`config.mk`:
```
export PLATFORM = asap7
export DESIGN_NAME = freq_meter_flat
export DESIGN_NICKNAME = d
export VERILOG_FILES = /design/src/rtl/freq_meter_pkg.sv /design/src/rtl/freq_meter_if.sv /design/src/rtl/freq_meter_sync.sv /design/src/rtl/freq_meter.sv /design/src/flat_wrapper.sv
export SDC_FILE = /design/constraint.sdc
export NUM_CORES = 1
export LEC_CHECK = 0
export ABC_AREA = 1
export BUFFER_PORTS_ARGS = -buffer_cell BUFx4_ASAP7_75t_R
export CAP_MARGIN = 20
export CELL_PAD_IN_SITES_DETAIL_PLACEMENT = 0
export CELL_PAD_IN_SITES_GLOBAL_PLACEMENT = 2
export CORE_UTILIZATION = 25
export CORNER = WC
export DETAILED_ROUTE_END_ITERATION = 8
export MAX_ROUTING_LAYER = M5
export PLACE_DENSITY_LB_ADDON = 0.1
export SKIP_LAST_GASP = 1
export SLEW_MARGIN = 20
export SYNTH_ARGS = -nofsm -noshare
export SYNTH_HDL_FRONTEND = slang
export SYNTH_HIERARCHICAL = 1
export SYNTH_MINIMUM_KEEP_SIZE = 0
export SYNTH_SLANG_ARGS = --single-unit
```
`constraint.sdc`:
```
# times in ps, capacitances in fF
create_clock -name clk_50mhz -period 1179 [get_ports clk_50mhz]
set_input_delay 235.8 -clock clk_50mhz [delete_from_list [all_inputs] [get_ports clk_50mhz]]
set_output_delay 235.8 -clock clk_50mhz [all_outputs]
set_load 2 [all_outputs]
```
`src/rtl/freq_meter_pkg.sv`:
```
// Shared types and elaboration-time helpers for the frequency meter.
// Gate length is derived from the clock frequency and the requested gate time.
package freq_meter_pkg;

  typedef enum logic [1:0] {
    ST_IDLE   = 2'd0,
    ST_GATE   = 2'd1,
    ST_REPORT = 2'd2
  } state_e;

  function automatic int calc_gate_cycles(input int input_freq, input int gate_ms);
    return (input_freq / 1000) * gate_ms;
  endfunction

  function automatic int calc_tmr_w(input int gate_cycles);
    return $clog2(gate_cycles) + 1;
  endfunction

endpackage

```
`src/rtl/freq_meter_if.sv`:
```
// Control/result bundle of the frequency meter; master = controller, slave = meter.
interface freq_meter_if #(
  parameter int CNT_W = 32
);
  logic             start;
  logic             cont;
  logic             clear;
  logic [CNT_W-1:0] freq_count;
  logic             valid;
  logic             busy;
  logic             overflow;

  modport master (
    output start, cont, clear,
    input  freq_count, valid, busy, overflow
  );

  modport slave (
    input  start, cont, clear,
    output freq_count, valid, busy, overflow
  );
endinterface

```
`src/rtl/freq_meter_sync.sv`:
```
// Multi-flop synchronizer for the asynchronous input followed by a
// rising-edge detector producing a one-cycle pulse per edge.
module sync_edge_det #(
  parameter int SYNC_STAGES = 2
) (
  input  logic clk_50mhz,
  input  logic rst_n,
  input  logic sig_in,
  output logic o_pulse
);

  logic [SYNC_STAGES-1:0] r_sync;
  logic                   r_prev;

  always_ff @(posedge clk_50mhz or negedge rst_n) begin
    if (!rst_n) begin
      r_sync <= '0;
      r_prev <= 1'b0;
    end else begin
      r_sync <= {r_sync[SYNC_STAGES-2:0], sig_in};
      r_prev <= r_sync[SYNC_STAGES-1];
    end
  end

  assign o_pulse = r_sync[SYNC_STAGES-1] & ~r_prev;

endmodule

```
`src/rtl/freq_meter.sv`:
```
// Gated frequency meter: counts rising edges of sig_in over a fixed gate
// of GATE_CYCLES clocks and reports the count with a one-cycle valid.
//
// state     | meaning
// ----------+------------------------------------------------------
// ST_IDLE   | waiting for start; result registers hold
// ST_GATE   | gate open, timer running, edge pulses counted
// ST_REPORT | result registered, valid high; re-arm if cont
module freq_meter
  import freq_meter_pkg::*;
#(
  parameter int INPUT_FREQ  = 50_000_000,
  parameter int GATE_MS     = 1000,
  parameter int SYNC_STAGES = 2,
  parameter int CNT_W       = 32
) (
  input  logic clk_50mhz,
  input  logic rst_n,
  input  logic sig_in,
  freq_meter_if.slave bus
);

  localparam int GATE_CYCLES = calc_gate_cycles(INPUT_FREQ, GATE_MS);
  localparam int TMR_W       = calc_tmr_w(GATE_CYCLES);

  state_e           r_state;
  state_e           w_state_nxt;
  logic [TMR_W-1:0] r_tmr;
  logic [CNT_W-1:0] r_cnt;
  logic             r_cnt_ovf;
  logic [CNT_W-1:0] r_freq;
  logic             r_ovf;

  logic             w_pulse;
  logic             w_gate_end;
  logic             w_arm;
  logic [CNT_W-1:0] w_cnt_nxt;
  logic             w_cnt_ovf_nxt;

  sync_edge_det #(
    .SYNC_STAGES (SYNC_STAGES)
  ) u_sync (
    .clk_50mhz (clk_50mhz),
    .rst_n     (rst_n),
    .sig_in    (sig_in),
    .o_pulse   (w_pulse)
  );

  assign w_gate_end = (r_state == ST_GATE) && (r_tmr == TMR_W'(GATE_CYCLES - 1));
  assign w_arm      = !bus.clear &&
                      (((r_state == ST_IDLE) && bus.start) ||
                       ((r_state == ST_REPORT) && bus.cont));

  // Saturating count; an edge arriving at full scale is lost and flagged.
  always_comb begin
    w_cnt_nxt     = r_cnt;
    w_cnt_ovf_nxt = r_cnt_ovf;
    if ((r_state == ST_GATE) && w_pulse) begin
      if (&r_cnt) w_cnt_ovf_nxt = 1'b1;
      else        w_cnt_nxt     = r_cnt + CNT_W'(1);
    end
  end

  always_comb begin
    w_state_nxt = r_state;
    if (bus.clear) begin
      w_state_nxt = ST_IDLE;
    end else begin
      unique case (r_state)
        ST_IDLE:   if (bus.start) w_state_nxt = ST_GATE;
        ST_GATE:   if (w_gate_end) w_state_nxt = ST_REPORT;
        ST_REPORT: w_state_nxt = bus.cont ? ST_GATE : ST_IDLE;
        default:   w_state_nxt = ST_IDLE;
      endcase
    end
  end

  always_ff @(posedge clk_50mhz or negedge rst_n) begin
    if (!rst_n) begin
      r_state   <= ST_IDLE;
      r_tmr     <= '0;
      r_cnt     <= '0;
      r_cnt_ovf <= 1'b0;
      r_freq    <= '0;
      r_ovf     <= 1'b0;
    end else begin
      r_state <= w_state_nxt;
      if (w_arm) begin
        r_tmr     <= '0;
        r_cnt     <= '0;
        r_cnt_ovf <= 1'b0;
      end else if (r_state == ST_GATE) begin
        r_tmr     <= r_tmr + TMR_W'(1);
        r_cnt     <= w_cnt_nxt;
        r_cnt_ovf <= w_cnt_ovf_nxt;
      end
      // Capture the next-count so the final gate cycle's edge is included.
      if (w_gate_end && !bus.clear) begin
        r_freq <= w_cnt_nxt;
        r_ovf  <= w_cnt_ovf_nxt;
      end
    end
  end

  // busy bridges the report cycle when the next gate follows immediately.
  assign bus.busy       = (r_state == ST_GATE) ||
                          ((r_state == ST_REPORT) && bus.cont && !bus.clear);
  assign bus.valid      = (r_state == ST_REPORT);
  assign bus.freq_count = r_freq;
  assign bus.overflow   = r_ovf;

endmodule

```
`src/flat_wrapper.sv`:
```
// flat-port wrapper written by rule: the top's interface ports become plain ports
module freq_meter_flat import freq_meter_pkg::*;
#(
  parameter int INPUT_FREQ  = 50_000_000,
  parameter int GATE_MS     = 1000,
  parameter int SYNC_STAGES = 2,
  parameter int CNT_W       = 32
)
  (clk_50mhz, rst_n, sig_in, bus_start, bus_cont, bus_clear, bus_freq_count, bus_valid, bus_busy, bus_overflow);
  freq_meter_if #(.CNT_W(CNT_W)) bus_i ();
  input  logic clk_50mhz;
  input  logic rst_n;
  input  logic sig_in;
  input wire logic [$bits(bus_i.start)-1:0] bus_start;
  input wire logic [$bits(bus_i.cont)-1:0] bus_cont;
  input wire logic [$bits(bus_i.clear)-1:0] bus_clear;
  output wire logic [$bits(bus_i.freq_count)-1:0] bus_freq_count;
  output wire logic [$bits(bus_i.valid)-1:0] bus_valid;
  output wire logic [$bits(bus_i.busy)-1:0] bus_busy;
  output wire logic [$bits(bus_i.overflow)-1:0] bus_overflow;
  assign bus_i.start = bus_start;
  assign bus_i.cont = bus_cont;
  assign bus_i.clear = bus_clear;
  assign bus_freq_count = bus_i.freq_count;
  assign bus_valid = bus_i.valid;
  assign bus_busy = bus_i.busy;
  assign bus_overflow = bus_i.overflow;
  freq_meter #(.INPUT_FREQ(INPUT_FREQ), .GATE_MS(GATE_MS), .SYNC_STAGES(SYNC_STAGES), .CNT_W(CNT_W)) u_core (.clk_50mhz(clk_50mhz), .rst_n(rst_n), .sig_in(sig_in), .bus(bus_i));
endmodule
```
Yosys cells after proc, flatten, opt, wreduce, memory -nomap -nowiden:

Cells that the tools add are included.

* output and inout port bits: 35
* bits of input ports: 6
* bits in registers: 98

* bitwise gates (word level): 2
* eq/ne operators: 5
* $add $sub $neg: 2
* muxes and demuxes: 15
* reductions and logical operators: 14

Operator list (number)
* 32-bit two-way mux: 4
* 27-bit two-way mux: 2
* 32-bit by 1-bit adder with 32-bit output, second input constant: 1
* 32-bit AND reduction: 1
* 27-bit by 1-bit adder with 27-bit output, second input constant: 1
* 27-bit by 26-bit equality test with 1-bit output, second input constant: 1
* 1-bit logical AND: 7
* 2-bit two-way mux: 3
* 2-bit case mux with 3 select lines: 1
* 1-bit two-way mux: 5
* 3-bit by 2-bit != test with 1-bit output, second input constant: 1
* 3-bit != test, second input constant: 1
* 2-bit by 1-bit equality test with 1-bit output, second input constant: 1
* 2-bit equality test, second input constant: 1
* 2-bit logical NOT: 1
* 1-bit logical OR: 2
* 2-bit AND reduction: 1
* 2-bit nonzero test: 1
* 1-bit bitwise AND: 1
* 1-bit logical NOT: 1
* 1-bit inverter: 1

Depth between registers and ports, before layout:

Gate-level depths: netlist (run 1).

* depth after elaboration: 6
* mapped depth: 11
* depth with buffers taken out: 10

Cells and area by module:

The synthesis (run 1) kept the hierarchy.

Modules (own cells, without submodules)
* freq_meter: times used 1, area an instance 87.859 um^2, cells an instance 646
* sync_edge_det: times used 1, area an instance 1.487 um^2, cells an instance 8

Worst setup path after synthesis (run 1):

No wires, ideal clock.

* kind: input to output
* start: input bus_clear
* end: output bus_busy
* path buffers: 2
* stages on the path: 4
* slack: 559.3 ps
* arrival: 383.9 ps
* data required time: 943.2 ps
* cells stage by stage: BUFx6f -> INVx3 -> BUFx2 -> AO21x1

* word-level cells in the longest chain between the ends: 3

RTL lines
* from (decl): RTL line flat_wrapper.sv:16 `input wire logic [$bits(bus_i.clear)-1:0] bus_clear;`
* 1-bit logical NOT: RTL line freq_meter.sv:107 `((r_state == ST_REPORT) && bus.cont && !bus.clear);`
* 1-bit logical AND: RTL line freq_meter.sv:107
* 1-bit logical OR: RTL line freq_meter.sv:106 `assign bus.busy = (r_state == ST_GATE) ||`
* to (decl): RTL line flat_wrapper.sv:19 `output wire logic [$bits(bus_i.busy)-1:0] bus_busy;`

Every way passes these cells.

Worst setup path in the final report (run 1):

* start: input bus_clear
* end: register u_core.r_tmr[8]

* word-level cells in the longest chain between the ends: 3

RTL lines
* 1-bit logical NOT *: RTL line freq_meter.sv:50 `assign w_arm = !bus.clear &&`
* 1-bit logical AND *: RTL line freq_meter.sv:50
* 27-bit two-way mux / 2-bit nonzero test (equally long branches)
* to (signal assigned): RTL line freq_meter.sv:93 `r_tmr <= r_tmr + TMR_W'(1);`
* to (decl): RTL line freq_meter.sv:28 `logic [TMR_W-1:0] r_tmr;`

Every way passes the cells marked *; elsewhere a longest branch is shown, timed or not.
A chain may end at the register's enable or synchronous reset.

==> out/results.ini, run 1 <==
[setup_path]
cpPeakStageDelay_ps=120
critical_path.most_common_cell=OA21x2
crit_arrival_ps=861
path_max_fanout=23
worstSetupPathType=in -> reg
crit_chain=BUFx4 > INVx3 > OA211x2 > AND2x2 > INVx1 > BUFx2 > OA21x2 > OA21x2
start_kind=input port
worst_setup_path_end_kind=flop
critPathRequiredTime_ps=1252
cp_num_buf_inv=4
crit_family=buffers and inverters
slowest_stage=INVx1
cp.depth=8
rr_worst_depth=7

[timing]
report.final.slew_viol_count=0
tightest_slew_ps=208
clock_skew_ps=7.89
fin_crit_sh_pct=66.9
setup_tns_ps=0
fin_crit_ps=788
fmax_mhz=1270
setup_viol=0
grt_setup_unrepaired=false
finalHoldViolCount=0
max_slew_margin_pct=35.1

[layout]
synthToLayoutAreaGrowth_pct=14.0
final_layout_size_suffix_gt1_share_pct=17.5
final_common_cell=NOR2x1
num-fill-cells=1699
num_antenna_cells=0
final_cell_mix=104 x NOR2x1, 98 x DFFASRHQNx1, 98 x TIEHIx1
final_cells=927
layout.nets=792
fin_util_pct=29.0

[routing]
num_vias=5773
route.detailed.drc=0
routed_wl_um=2030
via_per_inst=6.23
first_pass_iters=4
wire_per_inst_um=2.19
dr_wl_m4_um=44
drtAntennaViolNets=0
routed-wl-m3_um=1120
dr.first_iter.drc_count=62
wl_m2_um=802

[global_route]
grt_max_degree=69
overflow=0
grt_util_all_layers_pct=7.67
grt_pass1_vias=5585
grt_pass1_wl_um=3150

[floorplanning]
core_area_um2=351
die_h_um=20.9
start_util_pct=25.4
dieArea_um2=437
die_w_um=20.9
rows=69
io_pins=41

[logic_synthesis]
synth_top_area_share_pct=41.6
yosysSeqAreaShare_pct=41.6
synth-seq-cells=98
synth_cells=654
yosysTopAreaCell=DFFASRHQNx1
synthFlopType=DFFASRHQNx1
synthTopCellsByArea=DFFASRHQNx1 42%, NOR2x1 10%, OAI21x1 10%, AOI21x1 6.4%, NAND2x1 5.0%
syn_area_um2=89.3
ys.warnings.count=34
async_flop_share_pct=100
avgSynthCellArea_um2=0.137
synth_cell_types=33

[clock_tree]
clock-sinks=98
cts_resized=0
cts.root.buffer_cell=BUFx4
clk_latency_ps=101
hold_buffers=0
cts_tree=built
post-cts-setup-buffer-count=0
cts-htree-levels=3
clk_pin_slew_ps=42
cts_buffer_depth=2
numCtsBuffers=9

[pwr]
p_leak_nw=1000
vdd_drop_max_mv=0.417
power-per-cell-area_nw_per_um2=1170

[placed_design]
io_buffers=40
gp_congestion=0.595
dpl.hpwl_um=1570
dp.cells=913

[hold_path]
hold_class=reg -> reg
min_path_cells=1

[status]
outcome=complete, no violations

[run]
maxCapViolCount=0

## synth_stat cells (9+ instances only)
master,n
NOR2x1,104
NAND2x1,51
NAND2x2,9
DFFASRHQNx1,98
BUFx2,10
OAI21x1,77
NOR2x2,13
AND3x1,39
INVx1,93
AOI21x1,49
NAND3x1,10
AND2x2,26
AO21x1,9
## layout make-up
cell class / instances / area (µm²) / area share [%]
multi-input combinational: 435 / 45.7 / 44.9
sequential: 98 / 37.1 / 36.5
inverter: 100 / 4.62 / 4.54
timing repair buffer: 44 / 4.42 / 4.34
tie: 98 / 4.29 / 4.21
tap: 138 / 4.02 / 3.95
clock buffer: 13 / 1.52 / 1.49
clock inverter: 1 / 0.117 / 0.114
## layer usage
metal  GRT usage [%]  vias up  share of wire (%)
M1                 -     2228                  -
M2              12.1     3391                 40
M3              13.3      105                 55
M4              1.09       49                2.2
M5              1.95        0                2.9
M6                 -        0                  0
M7                 -        -                  0
## metrics by stage
step                      hold slack (ps)  setup slack (ps)  total power [mW]  area [µm²]
after floorplan                      67.2               559            0.0716        93.5
after global placement               69.7               281            0.0766         100
after detailed placement             69.0               273            0.0768         100
after CTS                            68.6               390             0.122         102
after global routing                 74.5               369             0.125         102
final                                68.5               391             0.119         102
## logic make-up after synthesis
logic type	Yosys count	share of synthesized area, %
compound gates	142	18.2
xor+xnor	11	2.02
buf+inv	119	7.13
flops	98	41.6
other cells	2	0.0979
simple gates	282	31.0
## where the power goes
group / switching (mW) / internal (mW) / leakage, nW
clock network: 0.0259 / 0.0186 / 27.8
logic: 0.0157 / 0.00639 / 786
registers: 0.00226 / 0.0494 / 190
total: 0.0439 / 0.0744 / 1000
## worst paths after layout
check                                              from  slack [ps]                         to
worst min-delay path            u_core/u_sync/r_sync[0]          69    u_core/u_sync/r_sync[1]
worst max-delay path                          bus_clear         391            u_core/r_tmr[8]
worst max register to register        u_core/r_state[1]         521            u_core/r_tmr[8]
worst min register to register  u_core/u_sync/r_sync[0]          69    u_core/u_sync/r_sync[1]
max in group asynchronous                         rst_n         845  u_core/bus.freq_count[30]
min in group asynchronous                         rst_n         148           u_core/r_tmr[16]
## registers in the layout (all words and copies together), names as in the netlist
signal                 flops
u_core/u_sync/r_sync       2
u_core/r_state             2
u_core/bus.freq_count     32
u_core/r_cnt              32
u_core/bus.overflow        1
u_core/u_sync/r_prev       1
u_core/r_cnt_ovf           1
u_core/r_tmr              27
No activity file was read; power rests on OpenSTA's default activity.
==> run 2: changes to the inputs <==
- clock period: 1179 -> 703 ps (I/O delays scaled with it)
==> run 2 against run 1 <==
Against the previous run: non-clock buffer count is 6 higher; core utilization is 0.36 points higher; cell area is 1.2% higher; critical endpoint is now bus_busy; highest routed layer unchanged.
==> out/results.ini, run 2 (synthesis results as in run 1) <==
[setup_path]
cp_num_buf_inv=2
crit_chain=INVx1 > NOR2x1 > AO21x1 > BUFx4
slowest_stage=DFFASRHQNx1
start_kind=flop
crit_family=flip-flops
crit_arrival_ps=441
worst_setup_path_end_kind=output port
worstSetupPathType=reg -> out
critPathRequiredTime_ps=562
cpPeakStageDelay_ps=128
path_max_fanout=11

[global_route]
overflow=0
busiest_layer=M3
grt_pass1_wl_um=3180
grt_use_m4_pct=1.12
grt_pass1_vias=5568
use_m3_pct=13.2
grt_max_degree=59
grt_util_all_layers_pct=7.77
grt_use_m2_pct=12.5

[timing]
fin_crit_sh_pct=82.7
tightest_slew_ps=192
setup_tns_ps=0
grt_setup_unrepaired=false
clock_skew_ps=8.37
finalHoldViolCount=0
max_slew_margin_pct=40.1
worst_slack_ps=121
fin_crit_ps=582
fmax_mhz=1720
setup_viol=0
report.final.slew_viol_count=0

[floorplanning]
start_util_pct=25.4
dieArea_um2=437
io_pins=41
rows=69
core_area_um2=351
die_h_um=20.9
die_w_um=20.9

[routing]
wire_per_inst_um=2.17
via_per_inst=6.07
routed_wl_um=2030
dr.first_iter.drc_count=77
first_pass_iters=2
num_vias=5679
drtAntennaViolNets=0
route.detailed.drc=0

[layout]
final_layout_size_suffix_gt1_share_pct=18.3
regArea_um2=37.1
layout.nets=798
num-fill-cells=1714
synthToLayoutAreaGrowth_pct=15.4
final_cell_mix=104 x NOR2x1, 98 x DFFASRHQNx1, 98 x TIEHIx1
final_common_cell=NOR2x1
multiInputGateArea_um2=45.7
final_cells=935
num_antenna_cells=0

[hold_path]
hold_class=in -> async

[placed_design]
preCtsSetupSlack_ps=154
dpl.hpwl_um=1560
gp_congestion=0.590
io_buffers=40
dp.cells=917

[pwr]
p_sw_share_pct=38.4
power-per-cell-area_nw_per_um2=1970
seqPwrFrac_pct=42.7
vdd_drop_max_mv=0.877
power.switching_mw=0.0779
p_comb_share_pct=19.5
p_int_mw=0.124
power_frac_clock_pct=37.8
p_leak_nw=1030

[clock_tree]
numCtsBuffers=9
clk_pin_slew_ps=46
cts_resized=0
cts_buffer_depth=2
clock-sinks=98
cts_tree=built
cts.root.buffer_cell=BUFx4
cts-htree-levels=3
clk_latency_ps=103
hold_buffers=0
post-cts-setup-buffer-count=0

[run]
maxCapViolCount=0

[status]
outcome=complete, no violations

## run 2: changes by cell type in the layout (fill, tap and decap cells not counted)
cell          previous run  this run
BUFx10                   0         1
INVx3                    2         5
INVx6                    1         0
BUFx3                    0         1
INVx4                    1         2
BUFx16f                  0         1
BUFx6f                   0         1
BUFx2                    4         5
BUFx12f                  0         1
CKINVDCx5p33             0         1
BUFx8                    3         1
## run 2: metal layers
| metal | routed length (µm) | vias up |
|---|---|---|
| M1 | - | 2242 |
| M2 | 799 | 3281 |
| M3 | 1110 | 112 |
| M4 | 51 | 44 |
| M5 | 64 | 0 |
| M6 | 0 | 0 |
| M7 | 0 | - |
## run 2: through the flow
step           power, mW  instance area (µm²)  hold slack (ps)  utilization (%)
3_5_place_dp       0.129                  101             68.7             28.7
2_1_floorplan      0.119                 93.5             67.2                -
5_1_grt            0.213                  103             28.8             29.4
4_1_cts            0.206                  103             34.6             29.2
3_3_place_gp       0.129                  101             68.6             28.7
6_report           0.203                  103             40.3             29.4
## run 2: worst paths after layout
path / start / to / slack [ps] / cells past startpoint
worst min register to register: u_core/u_sync/r_sync[0] / u_core/u_sync/r_sync[1] / 68 / 1
worst min-delay path: rst_n / u_core/r_tmr[14] / 40 / 1
max in group asynchronous: rst_n / u_core/r_cnt[24] / 494 / 3
worst max register to register: u_core/r_state[1] / u_core/bus.freq_count[26] / 148 / 8
worst max-delay path: u_core/r_state[1] / bus_busy / 121 / 4
min in group clk_50mhz: sig_in / u_core/u_sync/r_sync[0] / 43 / 1
## run 2: layout make-up
type | instances | share of cell area [%]
repair buffers | 50 | 5.22
tie cells | 98 | 4.16
multi-input cells | 435 | 44.4
inverters | 100 | 4.48
clock buffers | 11 | 1.26
well taps | 138 | 3.90
flip-flops and latches | 98 | 36.0
clock inverters | 5 | 0.608
## run 2: power groups by stage
stage / logic (mW) / registers [mW] / clock network (mW)
5_1_grt: 0.0423 / 0.0870 / 0.0840
3_5_place_dp: 0.0394 / 0.0895 / 0
6_report: 0.0395 / 0.0867 / 0.0768
2_1_floorplan: 0.0304 / 0.0891 / 0
3_3_place_gp: 0.0393 / 0.0894 / 0
4_1_cts: 0.0395 / 0.0868 / 0.0800
==> run 3: changes to the inputs <==
- clock period: 703 -> 570 ps (I/O delays scaled with it)
==> run 3 against run 2 <==
Against the previous run: combinational power rose by 22%; critical endpoint is now u_core/bus.freq_count[16]; sequential cell count did not move; total power rose by 21%; clock power rose by 17%; die area did not move; clock skew barely moved; non-clock buffer count rose by 8; cell area fell by 0.13%; global-route usage rose by 0.078 points; register-to-register slack got worse by 100 ps.
==> out/results.ini, run 3 (synthesis results as in run 1) <==
[global_route]
grt_util_all_layers_pct=7.85
overflow=0
grt_max_degree=48
grt_pass1_vias=5521
grt_pass1_wl_um=3180

[timing]
setup_viol=0
max_slew_margin_pct=36.9
clock_skew_ps=8.38
grt_setup_unrepaired=false
fin_crit_sh_pct=91.9
setup_tns_ps=0
tightest_slew_ps=202
fmax_mhz=1910
report.final.slew_viol_count=0
fin_crit_ps=524
finalHoldViolCount=0

[setup_path]
worstSetupPathType=reg -> reg
start_kind=flop
r2r_end=u_core/bus.freq_count[16]
worst_setup_path_end_kind=flop
crit_arrival_ps=594
path_max_fanout=7
r2r_setup_slack_ps=46
critPathRequiredTime_ps=641
setup.worst_path.start=u_core/r_state[0]
rr_worst_depth=8
reg2reg_from=u_core/r_state[0]

[placed_design]
dpl.hpwl_um=1620
io_buffers=40
dp.cells=927
postPlaceCellArea_um2=101
gp_congestion=0.596

[routing]
wire_per_inst_um=2.20
drtAntennaViolNets=0
first_pass_iters=3
num_vias=5837
via_per_inst=6.19
routed_wl_um=2080
dr.first_iter.drc_count=119
route.detailed.drc=0

[floorplanning]
core_area_um2=351
die_w_um=20.9
die_h_um=20.9
io_pins=41
dieArea_um2=437
start_util_pct=25.4
rows=69

[pwr]
p_leak_nw=1020
vdd_drop_max_mv=0.898
power-per-cell-area_nw_per_um2=2380

[layout]
synthToLayoutAreaGrowth_pct=15.3
stdcell_area_um2=103
final_layout_size_suffix_gt1_share_pct=19.1
final_cells=943
num-fill-cells=1677
layout.nets=806
final_cell_mix=104 x NOR2x1, 98 x DFFASRHQNx1, 98 x TIEHIx1
num_antenna_cells=0
final_common_cell=NOR2x1

[clock_tree]
hold_buffers=0
cts_tree=built
post-cts-setup-buffer-count=0
cts-htree-levels=3
cts_buffer_depth=2
clk_pin_slew_ps=47
clk_latency_ps=103
cts.root.buffer_cell=BUFx4
numCtsBuffers=9
cts_resized=0
clock-sinks=98

[run]
maxCapViolCount=0

[status]
outcome=complete, no violations

[hold_path]
min_path_cells=1
min_to=u_core/u_sync/r_sync[0]
hold_class=in -> reg
min_from=sig_in

## run 3: cell count changes in the layout (fill, tap and decap cells not counted)
cell / change
BUFx2: +10
INVx6: +1
BUFx3: +1
BUFx12f: -1
INVx4: +3
BUFx16f: -1
CKINVDCx5p33: -1
BUFx10: -1
INVx3: -3
## run 3: worst max-delay path: stages, from the launching register on
cell and delay, ps:
DFFASRHQNx1 112, INVx1 43, NAND3x1 85, NOR2x1 73
INVx1 29, NOR2x1 25, OAI21x1 25, XNOR2x2 74
OAI21x1 20
## run 3: routing by layer
metal / global-route usage (%) / vias to the layer above / wire [µm]
M1: - / 2259 / -
M2: 12.3 / 3375 / 789
M3: 13.7 / 152 / 1160
M4: 1.27 / 51 / 70
M5: 1.81 / 0 / 54
M6: - / 0 / 0
M7: - / - / 0
## run 3: stage by stage
step	total power, mW	worst slack [ps]	utilization [%]	hold slack, ps
after CTS	0.251	37.3	29.3	7.95
after global placement	0.159	41.7	28.9	69.1
after floorplan	0.147	87.4	-	67.2
final	0.245	46.2	29.3	16.7
after global routing	0.259	11.2	29.3	2.11
after detailed placement	0.159	43.4	28.9	69.9
## run 3: power by group
group | switching (mW) | total [mW] | internal [mW]
clock network | 0.0576 | 0.0899 | 0.0322
registers | 0.00461 | 0.107 | 0.102
logic | 0.0331 | 0.0482 | 0.0144
total | 0.0953 | 0.245 | 0.149
## run 3: layout make-up
type,count,area [µm²],area share (%)
Timing Repair Buffer,58,5.54,5.38
Multi-Input combinational cell,435,45.7,44.4
Inverter,100,4.62,4.49
Clock inverter,5,0.467,0.453
Sequential cell,98,37.1,36.1
Tie cell,98,4.29,4.16
Clock buffer,11,1.17,1.13
Tap cell,138,4.02,3.91
## run 3: worst max-delay path by stage
stage / endpoint / slack, ps / cells past startpoint
after floorplan: u_core/r_tmr[22] / 87 / 9
after global placement: u_core/bus.freq_count[10] / 42 / 8
after detailed placement: u_core/bus.freq_count[10] / 43 / 8
after CTS: bus_busy / 37 / 4
after global routing: u_core/bus.freq_count[16] / 11 / 8
final: u_core/bus.freq_count[16] / 46 / 8
